==> src/rtl/uart_rx_buffer_pkg.sv <==
// uart_rx_buffer_pkg: entry layout and interrupt source indices for the receive buffer
package uart_rx_buffer_pkg;
    localparam int ENT_PERR = 8;
    localparam int ENT_FERR = 9;
    localparam int ENT_W    = 10;
    localparam int IRQ_THR  = 0;
    localparam int IRQ_TMO  = 1;
    localparam int IRQ_OVR  = 2;

    function automatic logic [ENT_W-1:0] pack_entry(input logic [7:0] d, input logic perr, input logic ferr);
        logic [ENT_W-1:0] e;
        e           = {2'b00, d};
        e[ENT_PERR] = perr;
        e[ENT_FERR] = ferr;
        return e;
    endfunction
endpackage

==> src/rtl/uart_rx_buffer_mem.sv <==
// uart_rx_buffer_mem: simple dual-port entry array, synchronous write, asynchronous head read
module uart_rx_buffer_mem
    import uart_rx_buffer_pkg::*;
#(
    parameter int DEPTH = 64,
    localparam int AW = $clog2(DEPTH)
) (
    input  logic             clk,
    input  logic             we,
    input  logic [AW-1:0]    waddr,
    input  logic [ENT_W-1:0] wdata,
    input  logic [AW-1:0]    raddr,
    output logic [ENT_W-1:0] rdata
);
    logic [ENT_W-1:0] ram [DEPTH];

    always_ff @(posedge clk) begin
        if (we) ram[waddr] <= wdata;
    end

    assign rdata = ram[raddr];
endmodule

==> src/rtl/uart_rx_buffer.sv <==
// uart_rx_buffer: FWFT receive FIFO with overrun, threshold, idle timeout and level interrupt
module uart_rx_buffer
    import uart_rx_buffer_pkg::*;
#(
    parameter int          DEPTH          = 64,
    parameter logic [15:0] TIMEOUT_CYCLES = 16'd10000,
    localparam int AW = $clog2(DEPTH),
    localparam int CW = $clog2(DEPTH + 1)
) (
    input  logic          clk,
    input  logic          rst,
    input  logic [7:0]    data,
    input  logic          newData,
    input  logic          error_parity,
    input  logic          error_frame,
    input  logic          rd_en,
    input  logic          flush,
    input  logic          clr_overrun,
    input  logic [CW-1:0] threshold,
    input  logic [2:0]    irq_mask,
    output logic [7:0]    rd_data,
    output logic          rd_parity_err,
    output logic          rd_frame_err,
    output logic          empty,
    output logic          full,
    output logic [CW-1:0] count,
    output logic          overrun,
    output logic          timeout,
    output logic          interrupt
);
    logic             nd_q, overrun_q, overrun_d, timeout_q, timeout_d, irq_q, irq_d;
    logic [AW-1:0]    wr_ptr_q, wr_ptr_d, rd_ptr_q, rd_ptr_d;
    logic [CW-1:0]    count_q, count_d;
    logic [15:0]      tcnt_q, tcnt_d;
    logic             push, pop, wr, ovf, act;
    logic [ENT_W-1:0] head;

    uart_rx_buffer_mem #(.DEPTH(DEPTH)) u_mem (
        .clk   (clk),
        .we    (wr),
        .waddr (wr_ptr_q),
        .wdata (pack_entry(data, error_parity, error_frame)),
        .raddr (rd_ptr_q),
        .rdata (head)
    );

    always_comb begin
        push      = newData & ~nd_q;
        pop       = rd_en & ~empty & ~flush;
        wr        = push & ~flush & (~full | pop);
        ovf       = push & ~flush & full & ~pop;
        act       = push | pop | flush;
        wr_ptr_d  = flush ? '0 : wr_ptr_q + AW'(wr);
        rd_ptr_d  = flush ? '0 : rd_ptr_q + AW'(pop);
        count_d   = flush ? '0 : count_q + CW'(wr) - CW'(pop);
        overrun_d = ~flush & (ovf | (overrun_q & ~clr_overrun));
        tcnt_d    = (act | empty) ? '0 : (tcnt_q == TIMEOUT_CYCLES ? tcnt_q : tcnt_q + 16'd1);
        timeout_d = ~act & (timeout_q | (~empty & tcnt_q == TIMEOUT_CYCLES - 16'd1));
        irq_d     = (irq_mask[IRQ_THR] & threshold != '0 & count_q >= threshold)
                  | (irq_mask[IRQ_TMO] & timeout_q)
                  | (irq_mask[IRQ_OVR] & overrun_q);
    end

    always_ff @(posedge clk) begin
        if (rst) begin
            nd_q      <= 1'b0;
            wr_ptr_q  <= '0;
            rd_ptr_q  <= '0;
            count_q   <= '0;
            overrun_q <= 1'b0;
            timeout_q <= 1'b0;
            tcnt_q    <= '0;
            irq_q     <= 1'b0;
        end else begin
            nd_q      <= newData;
            wr_ptr_q  <= wr_ptr_d;
            rd_ptr_q  <= rd_ptr_d;
            count_q   <= count_d;
            overrun_q <= overrun_d;
            timeout_q <= timeout_d;
            tcnt_q    <= tcnt_d;
            irq_q     <= irq_d;
        end
    end

    // Head is forced to zero when empty so no stale entry is ever presented
    assign {rd_frame_err, rd_parity_err, rd_data} = empty ? '0 : head;
    assign empty     = count_q == '0;
    assign full      = count_q == CW'(DEPTH);
    assign count     = count_q;
    assign overrun   = overrun_q;
    assign timeout   = timeout_q;
    assign interrupt = irq_q;
endmodule

==> config.mk <==
export PLATFORM = asap7
export DESIGN_NAME = uart_rx_buffer
export DESIGN_NICKNAME = d
export VERILOG_FILES = /design/src/rtl/uart_rx_buffer_pkg.sv /design/src/rtl/uart_rx_buffer_mem.sv /design/src/rtl/uart_rx_buffer.sv
export SDC_FILE = /design/constraint.sdc
export NUM_CORES = 1
export LEC_CHECK = 0
export BUFFER_PORTS_ARGS = -buffer_cell BUFx2_ASAP7_75t_R
export CORE_ASPECT_RATIO = 1.1
export CORE_MARGIN = 3
export CORE_UTILIZATION = 45
export CORNER = WC
export CTS_BUF_LIST = BUFx8_ASAP7_75t_R BUFx16f_ASAP7_75t_R
export DETAILED_ROUTE_END_ITERATION = 8
export GPL_TIMING_DRIVEN = 1
export SLEW_MARGIN = 5
export SYNTH_ARGS = -nofsm -noshare
export SYNTH_HDL_FRONTEND = slang
export SYNTH_SLANG_ARGS = --single-unit
==> constraint.sdc <==
# times in ps, capacitances in fF
create_clock -name clk -period 690 [get_ports clk]
set_input_delay 0 -clock clk [delete_from_list [all_inputs] [get_ports clk]]
set_output_delay 0 -clock clk [all_outputs]
set_load 2 [all_outputs]
# [Yosys cells after proc, flatten, opt, wreduce, memory -nomap -nowiden]
# Memories as Yosys holds them, arrays and structs flattened. A register that Yosys moved wholly into a read port is not among the register bits.
# Index checks and enable logic that the tools add are counted.
[totals] regBits=39 ram_bits=640 output_inout_bits=22 memories=1
[memory_table] name="u_mem.ram" depth=64 word_bits=10 read_ports=1 rd_clocked_by_memory_dff=1 write_ports=1 line="uart_rx_buffer_mem.sv:15" source="logic [ENT_W-1:0] ram [DEPTH];"
[classes] add_sub_neg=5 n_lt_le_gt_ge=1 eq_ne=3 mux=4 bitwise=30 reduce_logical=4
[op_table] op="$eq 16x14->1 const B" n=2
[op_table] op="$add 16x1->16 const B" n=1
[op_table] op="$and 1x1->1" n=15
[op_table] op="$add 6x1->6" n=2
[op_table] op="$mux 10" n=1
[op_table] op="$or 1x1->1" n=8
[op_table] op="$add 7x1->7" n=1
[op_table] op="$eq 7x7->1 const B" n=1
[op_table] op="$ge 7x7->1" n=1
[op_table] op="$logic_not 7->1" n=1
[op_table] op="$not 1->1" n=7
[op_table] op="$reduce_bool 7->1" n=1
[op_table] op="$sub 7x1->7" n=1
[op_table] op="$mux 6" n=1
[op_table] op="$reduce_or 2->1" n=2
[op_table] op="$mux 1" n=2

# [Longest topological paths before layout]
# Gate-level depths: netlist (run 1).
[logic_depth] ltp_word=8 ltp_mapped=12

# [Cells and area by module]
# From an unflattened synthesis (run 1), not the netlist that was laid out.
[unflattened] cells_unflattened=3707 area_unflattened_um2=464.402
[by_module_without_submodules] module="uart_rx_buffer_mem" instances=1 cells_per_inst=3449 area_each_um2=432.268 seq_area_each_um2=186.624
[by_module_without_submodules] module="uart_rx_buffer" instances=1 cells_per_inst=258 area_each_um2=32.134 seq_area_each_um2=11.372

# [Least setup slack after synthesis (run 1)]
# No wires, ideal clock.
[synth_path] path_type="register to register" from="register count_q[1], in the netlist count[1]" to="register count_q[6], in the netlist count[6]" setup_ps=28.1 arrival_time_ps=564.2 setup_slack_ps=97.7 stages_incl_launch_ff=13 path_cell_list="DFFHQNx1 -> BUFx3 -> AND5x2 -> NAND3x1 -> AND3x1 -> INVx1 -> FAx1 -> OR4x1 -> OR3x1 -> INVx1 -> AO21x1 -> XNOR2x2 -> AND2x2"
[synth_via] elab_chain_len=8 elab_cells_between_ends=10 classes_between="2 x add/sub; 1 x eq/ne; 6 x bitwise; 1 x reduce/logical"
[synth_lines] item="from (decl)" line="uart_rx_buffer.sv:33" source="logic [CW-1:0] count_q, count_d;"
[synth_lines] item="from (signal assigned)" line="uart_rx_buffer.sv:78" source="count_q <= count_d;"
[synth_lines] item="$logic_not 7->1" line="uart_rx_buffer.sv:88" source="assign empty = count_q == '0;"
[synth_lines] item="$not 1->1" line="uart_rx_buffer.sv:49" source="pop = rd_en & ~empty & ~flush;"
[synth_lines] item="$and 1x1->1 (2 in a row)" line="uart_rx_buffer.sv:49"
[synth_lines] item="$or 1x1->1" line="uart_rx_buffer.sv:50" source="wr = push & ~flush & (~full | pop);"
[synth_lines] item="$and 1x1->1" line="uart_rx_buffer.sv:50"
[synth_lines] item="$add 7x1->7" line="uart_rx_buffer.sv:55" source="count_d = flush ? '0 : count_q + CW'(wr) - CW'(pop);"
[synth_lines] item="$sub 7x1->7 *" line="uart_rx_buffer.sv:55"
# Every way passes the cells marked *; elsewhere a longest branch is shown, timed or not.
# A chain may end at the register's enable or synchronous reset.

==> results.json, run 1 <==
{
  "status": "finished, violations left",
  "violations": "setup timing",
  "drtAntennaViolNets": 0,
  "synth_cell_types": 37,
  "worstSetupStartpointType": "flop",
  "synth_area_um2": 465,
  "reg2regPathDepth": 7,
  "worst_path_most_repeated_cell": "OR3x1",
  "vias": 31294,
  "cp_data_arrival_time_ps": 697,
  "netlist_top_cells_count": "719 x AO21x1, 679 x DFFHQNx1, 623 x NOR2x1",
  "first_pass_iters": 4,
  "top_layer_used": "M5",
  "relSlewSlack_pct": 11.2,
  "area_growth_pct": 4.38,
  "grt_first_pass_wirelength_mm": 15.3,
  "path_buf_inv": 3,
  "wl_m2_mm": 4.66,
  "fin_nets": 3723,
  "r2r_end": "u_mem.ram[1][5]$_DFFE_PP_",
  "pre_cts_slack_ps": 68.2,
  "fp-row-count": 123,
  "critPathRequiredTime_ps": 690,
  "drv_slew": 0,
  "clk_pin_slew_ps": 24,
  "path_depth": 8,
  "antenna_cells": 0,
  "power.density_mw_per_mm2": 3530,
  "routabilityCongestion": 0.578,
  "synth_nets": 3826,
  "multiInputGateArea_um2": 226,
  "async_flop_share_pct": 0,
  "fp.dieW_um": 36.6,
  "dp_hpwl_mm": 6.51,
  "yosysTopAreaCell": "DFFHQNx1",
  "route.m4.wl_um": 805,
  "cellLeakagePower_nw": 6440,
  "min_period_ps": 697,
  "portBuffers": 47,
  "pin_count": 48,
  "gr-total-overflow": 0,
  "ir_drop_uv": 2260,
  "seq_area_frac_synth_pct": 42.6,
  "cts-root-buf": "BUFx8",
  "critPathMaxFanout": 73,
  "crit_chain": "BUFx6f, BUFx12f, OA211x2, OR3x1, AND3x1, OR3x1, AO32x1, BUFx3",
  "syn_inst": 3799,
  "grt_max_degree": 106,
  "crit_start": "rd_ptr_q[1]$_SDFF_PP0_",
  "setup_slack_ps": -6.73,
  "cpPeakStageDelay_ps": 126,
  "grt_usage_pct": 8.28,
  "hold_viol": 0,
  "die_area_mm2": 0.00145,
  "instances_no_fill": 4031,
  "cpMaxStageDelayCell": "DFFHQNx3",
  "placed_area_um2": 458,
  "wl_m3_mm": 5.12,
  "clock_skew_ps": 14.4,
  "yosysWarnings": 1,
  "register_area_um2": 198,
  "yosysMostFrequentCell": "AO21x1",
  "design_area_um2": 485,
  "end_kind": "primary output",
  "fin_crit_sh_pct": 101,
  "max_cap_violations": 0,
  "yosys_most_used_dff": "DFFHQNx1",
  "dp.cells": 3874,
  "grt_pass1_vias": 25897,
  "initial_core_util_pct": 45.8,
  "die_height_um": 39.7,
  "synth.avg_cell_area_um2": 0.122,
  "clock_sinks": 679,
  "clk_path_buf_depth": 3,
  "nFillCells": 5287,
  "tritoncts": "built",
  "critPathCapture": "rd_data[1]",
  "timing.rr.start": "count[4]$_SDFF_PP0_",
  "coreArea_mm2": 0.00102,
  "crit_type": "reg -> out",
  "r2r_setup_slack_ps": 54,
  "hp-class": "in -> reg",
  "power_mw": 1.71,
  "rsz0062_at_grt": "true",
  "worstMarginPinSlew_ps": 284,
  "finalSetupViolCount": 1,
  "drcViolationCount": 0,
  "insertion_delay_ps": 138,
  "crit_family": "compound AO/OA/AOI/OAI gates",
  "cts_buffers": 40,
  "drive_gt1_share_pct": 19.7,
  "viasPerCell": 7.76,
  "wire_per_inst_um": 2.67,
  "synth_area_leaders": "DFFHQNx1 43%, AO21x1 14%, NOR2x1 12%",
  "netlist.area_leader.share_pct": 42.6,
  "dr.first_iter.drc_count": 577,
  "max_freq_ghz": 1.44,
  "synth-seq-cells": 679,
  "ctsHtreeMaxLevel": 2,
  "wirelength_mm": 10.8
}
==> cell type report <==
| cell class | count | area share [%] |
|---|---|---|
| multi-input combinational | 2430 | 46.7 |
| inverter | 348 | 3.16 |
| clock buffer | 52 | 2.99 |
| clock inverter | 17 | 0.292 |
| tap | 308 | 1.85 |
| timing repair buffer | 197 | 4.19 |
| sequential | 679 | 40.8 |
==> through the flow <==
stage / hold WS (ps) / setup TNS (ps) / utilization (%)
global placement: 43.3 / 0 / 45.1
detailed placement: 44.0 / 0 / 45.1
CTS: 0.313 / -9.60 / 47.3
floorplan: 10.2 / 0 / -
finish: 8.68 / -6.73 / 47.8
global route: 3.81 / -71.4 / 47.8
==> what timing repair did <==
item / CTS / global route
pin swaps: 0 / 16
setup buffers: 0 / 9
endpoints found under the setup margin: 10 / 10
gates cloned: 0 / 11
hold buffers: 69 / 0
endpoints found under the hold margin: 374 / 0
==> flip-flops by register name, indices dropped and copies added (netlist names) <==
name and cells:
count 7, rd_ptr_q 6, interrupt 1, tcnt_q 16, overrun 1, nd_q 1
timeout 1, u_mem.ram 640, wr_ptr_q 6
==> cell families (layout without fill, tap and decap cells) <==
| group | after synthesis | in the layout | share of synthesized area, % |
|---|---|---|---|
| AO/OA/AOI/OAI | 1081 | 1081 | 22.6 |
| XOR/XNOR | 15 | 15 | 0.518 |
| adder cells (fa/ha/maj) | 4 | 4 | 0.129 |
| buffers and inverters | 690 | 614 | 8.75 |
| flip-flops | 679 | 679 | 42.6 |
| AND/OR/NAND/NOR | 1330 | 1330 | 25.4 |
==> power by group <==
part	leakage (nW)	total (mW)	internal, mW	switching [mW]
sequential	2220	0.941	0.932	0.00720
clock	329	0.676	0.352	0.323
combinational	3890	0.0957	0.0448	0.0470
==> placed cells by master (no fill, tap or decap), drive strengths merged, types with 4 or more instances in the layout <==
| cell | Yosys | routed |
|---|---|---|
| XNOR2 | 11 | 11 |
| OR4 | 12 | 12 |
| AND4 | 34 | 34 |
| AND5 | 4 | 4 |
| OR2 | 12 | 12 |
| BUF | 342 | 249 |
| OR3 | 167 | 167 |
| OA21 | 22 | 22 |
| DFFHQN | 679 | 679 |
| INV | 348 | 364 |
| XOR2 | 4 | 4 |
| OA211 | 318 | 318 |
| AO22 | 10 | 10 |
| NOR2 | 623 | 623 |
| OAI21 | 5 | 5 |
| AO21 | 719 | 719 |
| AND2 | 75 | 75 |
| AND3 | 46 | 46 |
| NAND2 | 353 | 353 |
==> worst register-to-register path, stage delays in order, from the launching register on <==
cell and delay, ps:
DFFHQNx1 108, AND5x2 71, NAND3x1 39, OA211x2 83, AND3x1 129, AND2x2 112, NOR2x1 42, AO21x1 38
==> layer usage <==
layer	global-route usage [%]	vias to the layer above
M4	1.35	118
M6	0	0
M7	0	-
M2	20.8	17516
M3	16.7	1389
M1	-	12271
M5	1.13	0
==> how the worst min path moves through the flow <==
stage            startpoint                    endpoint  slack (ps)  cells past startpoint
2_1_floorplan         flush         count[1]$_SDFF_PP0_          10                      2
3_3_place_gp            rst         count[1]$_SDFF_PP0_          43                      3
3_5_place_dp            rst         count[1]$_SDFF_PP0_          44                      3
4_1_cts                 rst             nd_q$_SDFF_PP0_         0.3                      7
5_1_grt                 rst             nd_q$_SDFF_PP0_           4                      7
6_report       error_parity  u_mem.ram[59][8]$_DFFE_PP_           9                      4
Power figures use the tool's default switching activity.
==> run 2: changes to the inputs <==
--- a/config.mk
+++ b/config.mk
@@ -5,6 +5,7 @@
 export SDC_FILE = /design/constraint.sdc
 export NUM_CORES = 1
 export LEC_CHECK = 0
+export ABC_AREA = 1
 export BUFFER_PORTS_ARGS = -buffer_cell BUFx2_ASAP7_75t_R
 export CORE_ASPECT_RATIO = 1.1
 export CORE_MARGIN = 3
==> run 2 against run 1 <==
The run now ends clean. Sequential cell count unchanged. Worst hold slack gained 1.5 ps. Combinational power up 95%. Largest cell class unchanged. Count of clock-buffer cells in the layout decreased by 2. Critical path type unchanged. Cell count increased by 0.89%. Register-to-register slack worse by 11 ps. First-iteration DRC count decreased by 9.9%. Worst setup slack better by 18 ps. Critical endpoint is now rd_data[4].
==> results.json, run 2 <==
{
  "design_area_um2": 501,
  "status": "complete, no violations",
  "grt_max_degree": 75,
  "seq_area_frac_synth_pct": 41.5,
  "crit_family": "compound AO/OA/AOI/OAI gates",
  "gr-total-overflow": 0,
  "yosysWarnings": 1,
  "wirelength_mm": 11.3,
  "cpMaxStageDelayCell": "DFFHQNx3",
  "fp-row-count": 125,
  "clock_sinks": 679,
  "synth_nets": 3785,
  "grt_first_pass_wirelength_mm": 16.4,
  "clock_skew_ps": 12.7,
  "synth_area_leaders": "DFFHQNx1 42%, AO21x1 13%, NAND2x1 12%",
  "crit_type": "reg -> out",
  "rsz0062_at_grt": "true",
  "synth-seq-cells": 679,
  "viasPerCell": 7.91,
  "vias": 32152,
  "synth_cell_types": 34,
  "critPathRequiredTime_ps": 690,
  "worst_path_most_repeated_cell": "AOI21x1",
  "insertion_delay_ps": 138,
  "area_growth_pct": 5.14,
  "async_flop_share_pct": 0,
  "dr.first_iter.drc_count": 520,
  "max_freq_ghz": 1.47,
  "cts_buffers": 40,
  "tritoncts": "built",
  "cellLeakagePower_nw": 7260,
  "synth_area_um2": 477,
  "dp.cells": 3912,
  "die_area_mm2": 0.00149,
  "syn_inst": 3758,
  "power.density_mw_per_mm2": 3600,
  "pin_count": 48,
  "finalSetupViolCount": 0,
  "layout_commonest_cell": "AO21x1",
  "cts-root-buf": "BUFx8",
  "coreArea_mm2": 0.00105,
  "initial_core_util_pct": 45.6,
  "dp_hpwl_mm": 6.90,
  "yosysTopAreaCell": "DFFHQNx1",
  "end_kind": "primary output",
  "drive_gt1_share_pct": 24.4,
  "hold_viol": 0,
  "netlist.area_leader.share_pct": 41.5,
  "netlist_top_cells_count": "692 x AO21x1, 679 x DFFHQNx1, 669 x NAND2x1",
  "antenna_cells": 0,
  "min_period_ps": 678,
  "cpPeakStageDelay_ps": 112,
  "fin_crit_sh_pct": 98.3,
  "cp_data_arrival_time_ps": 678,
  "yosys_most_used_dff": "DFFHQNx1",
  "largest_register": "u_mem.ram",
  "routabilityCongestion": 0.578,
  "drcViolationCount": 0,
  "portBuffers": 47,
  "wire_per_inst_um": 2.79,
  "placed_area_um2": 475,
  "drv_slew": 0,
  "path_buf_inv": 5,
  "fin_nets": 3756,
  "max_cap_violations": 0,
  "largest_reg_flops": 640,
  "crit_chain": "BUFx12f, BUFx6f, CKINVDCx10, BUFx16f, AO21x1, AO21x1, AOI21x1, OAI21x1, AOI21x1, OAI21x1, AOI21x1, BUFx3",
  "worstMarginPinSlew_ps": 231,
  "worstSetupStartpointType": "flop",
  "clk_path_buf_depth": 3,
  "layout_common_cells": "692 x AO21x1, 674 x DFFHQNx1, 669 x NAND2x1, 524 x OA21x2, 222 x AOI21x1",
  "ctsHtreeMaxLevel": 2,
  "whs_ps": 10.2,
  "instances_no_fill": 4067,
  "grt_usage_pct": 8.73,
  "hp-class": "in -> reg",
  "critPathMaxFanout": 54,
  "clk_pin_slew_ps": 24,
  "relSlewSlack_pct": 27.7,
  "die_height_um": 40.1,
  "drtAntennaViolNets": 0,
  "ir_drop_uv": 1540,
  "first_pass_iters": 4,
  "grt_pass1_vias": 27274,
  "power_mw": 1.81,
  "fp.dieW_um": 37.0,
  "yosysMostFrequentCell": "AO21x1",
  "synth.avg_cell_area_um2": 0.127
}
## run 2: cell count changes after synthesis, sizes merged, moves of 159 or more
| cell | before | now |
|---|---|---|
| NAND2 | 353 | 681 |
| OR3 | 167 | 8 |
| NOR2 | 623 | 168 |
| OA211 | 318 | 0 |
| AOI21 | 0 | 222 |
| OA21 | 22 | 524 |
## run 2: area by class of cell
| cell class | instances | area [um2] |
|---|---|---|
| fill | 5456 | 545 |
| multi-input combinational | 2531 | 243 |
| sequential | 679 | 198 |
| timing repair buffer | 271 | 25.8 |
| clock buffer | 50 | 14.4 |
| inverter | 204 | 9.51 |
| tap | 313 | 9.13 |
| clock inverter | 17 | 1.11 |
| timing repair inverter | 2 | 0.175 |
## run 2: repair_timing
action / in CTS / in global routing
setup buffers: 6 / 9
pin swaps: 5 / 28
hold buffers: 62 / 1
resized for setup: 30 / 62
cloned: 2 / 8
hold endpoints to repair: 207 / 1
setup endpoints to repair: 10 / 10
## run 2: worst paths after layout
path | from | slack [ps] | endpoint | cells past startpoint
setup / recovery | rd_ptr_q[0]$_SDFF_PP0_ | 12 | rd_data[4] | 12
hold / removal | data[4] | 10 | u_mem.ram[59][4]$_DFFE_PP_ | 4
setup reg to reg | count[2]$_SDFF_PP0_ | 43 | count[6]$_SDFF_PP0_ | 14
hold reg to reg | timeout$_SDFF_PP0_ | 85 | timeout$_SDFF_PP0_ | 1
## run 2: cells by family after synthesis
logic type / Yosys count / synth area share, %
simple gates: 922 / 17.3
xor+xnor: 8 / 0.269
fa+ha+maj: 2 / 0.0703
flops: 679 / 41.5
buf+inv: 548 / 7.50
compound gates: 1599 / 33.3
## run 2: tightest hold or removal path, cell delays in order
cell and delay, ps:
BUFx2 23, BUFx2 38, BUFx2 61, OA21x2 47
## run 2: per-stage QoR
step                      setup TNS, ps  utilization (%)  setup slack [ps]
after floorplan                       0                -              58.9
after global placement                0             45.4              55.0
after detailed placement              0             45.4              45.2
after CTS                             0             47.5           0.00960
after global routing              -6.62             47.9             -2.49
final                                 0             47.9              11.7
## run 2: report_power, final
group          switching, mW  leakage [nW]  internal [mW]
combinational          0.111          4800         0.0709
clock                  0.325           327          0.351
sequential           0.00667          2130          0.934
## run 2: layer usage
metal	track usage (%)	routed length, um	up-vias
M5	0.994	162	2
M1	-	-	12371
M2	22.0	4840	18335
M3	17.5	5450	1324
M6	0	4	0
M4	1.64	884	120
M7	0	0	-
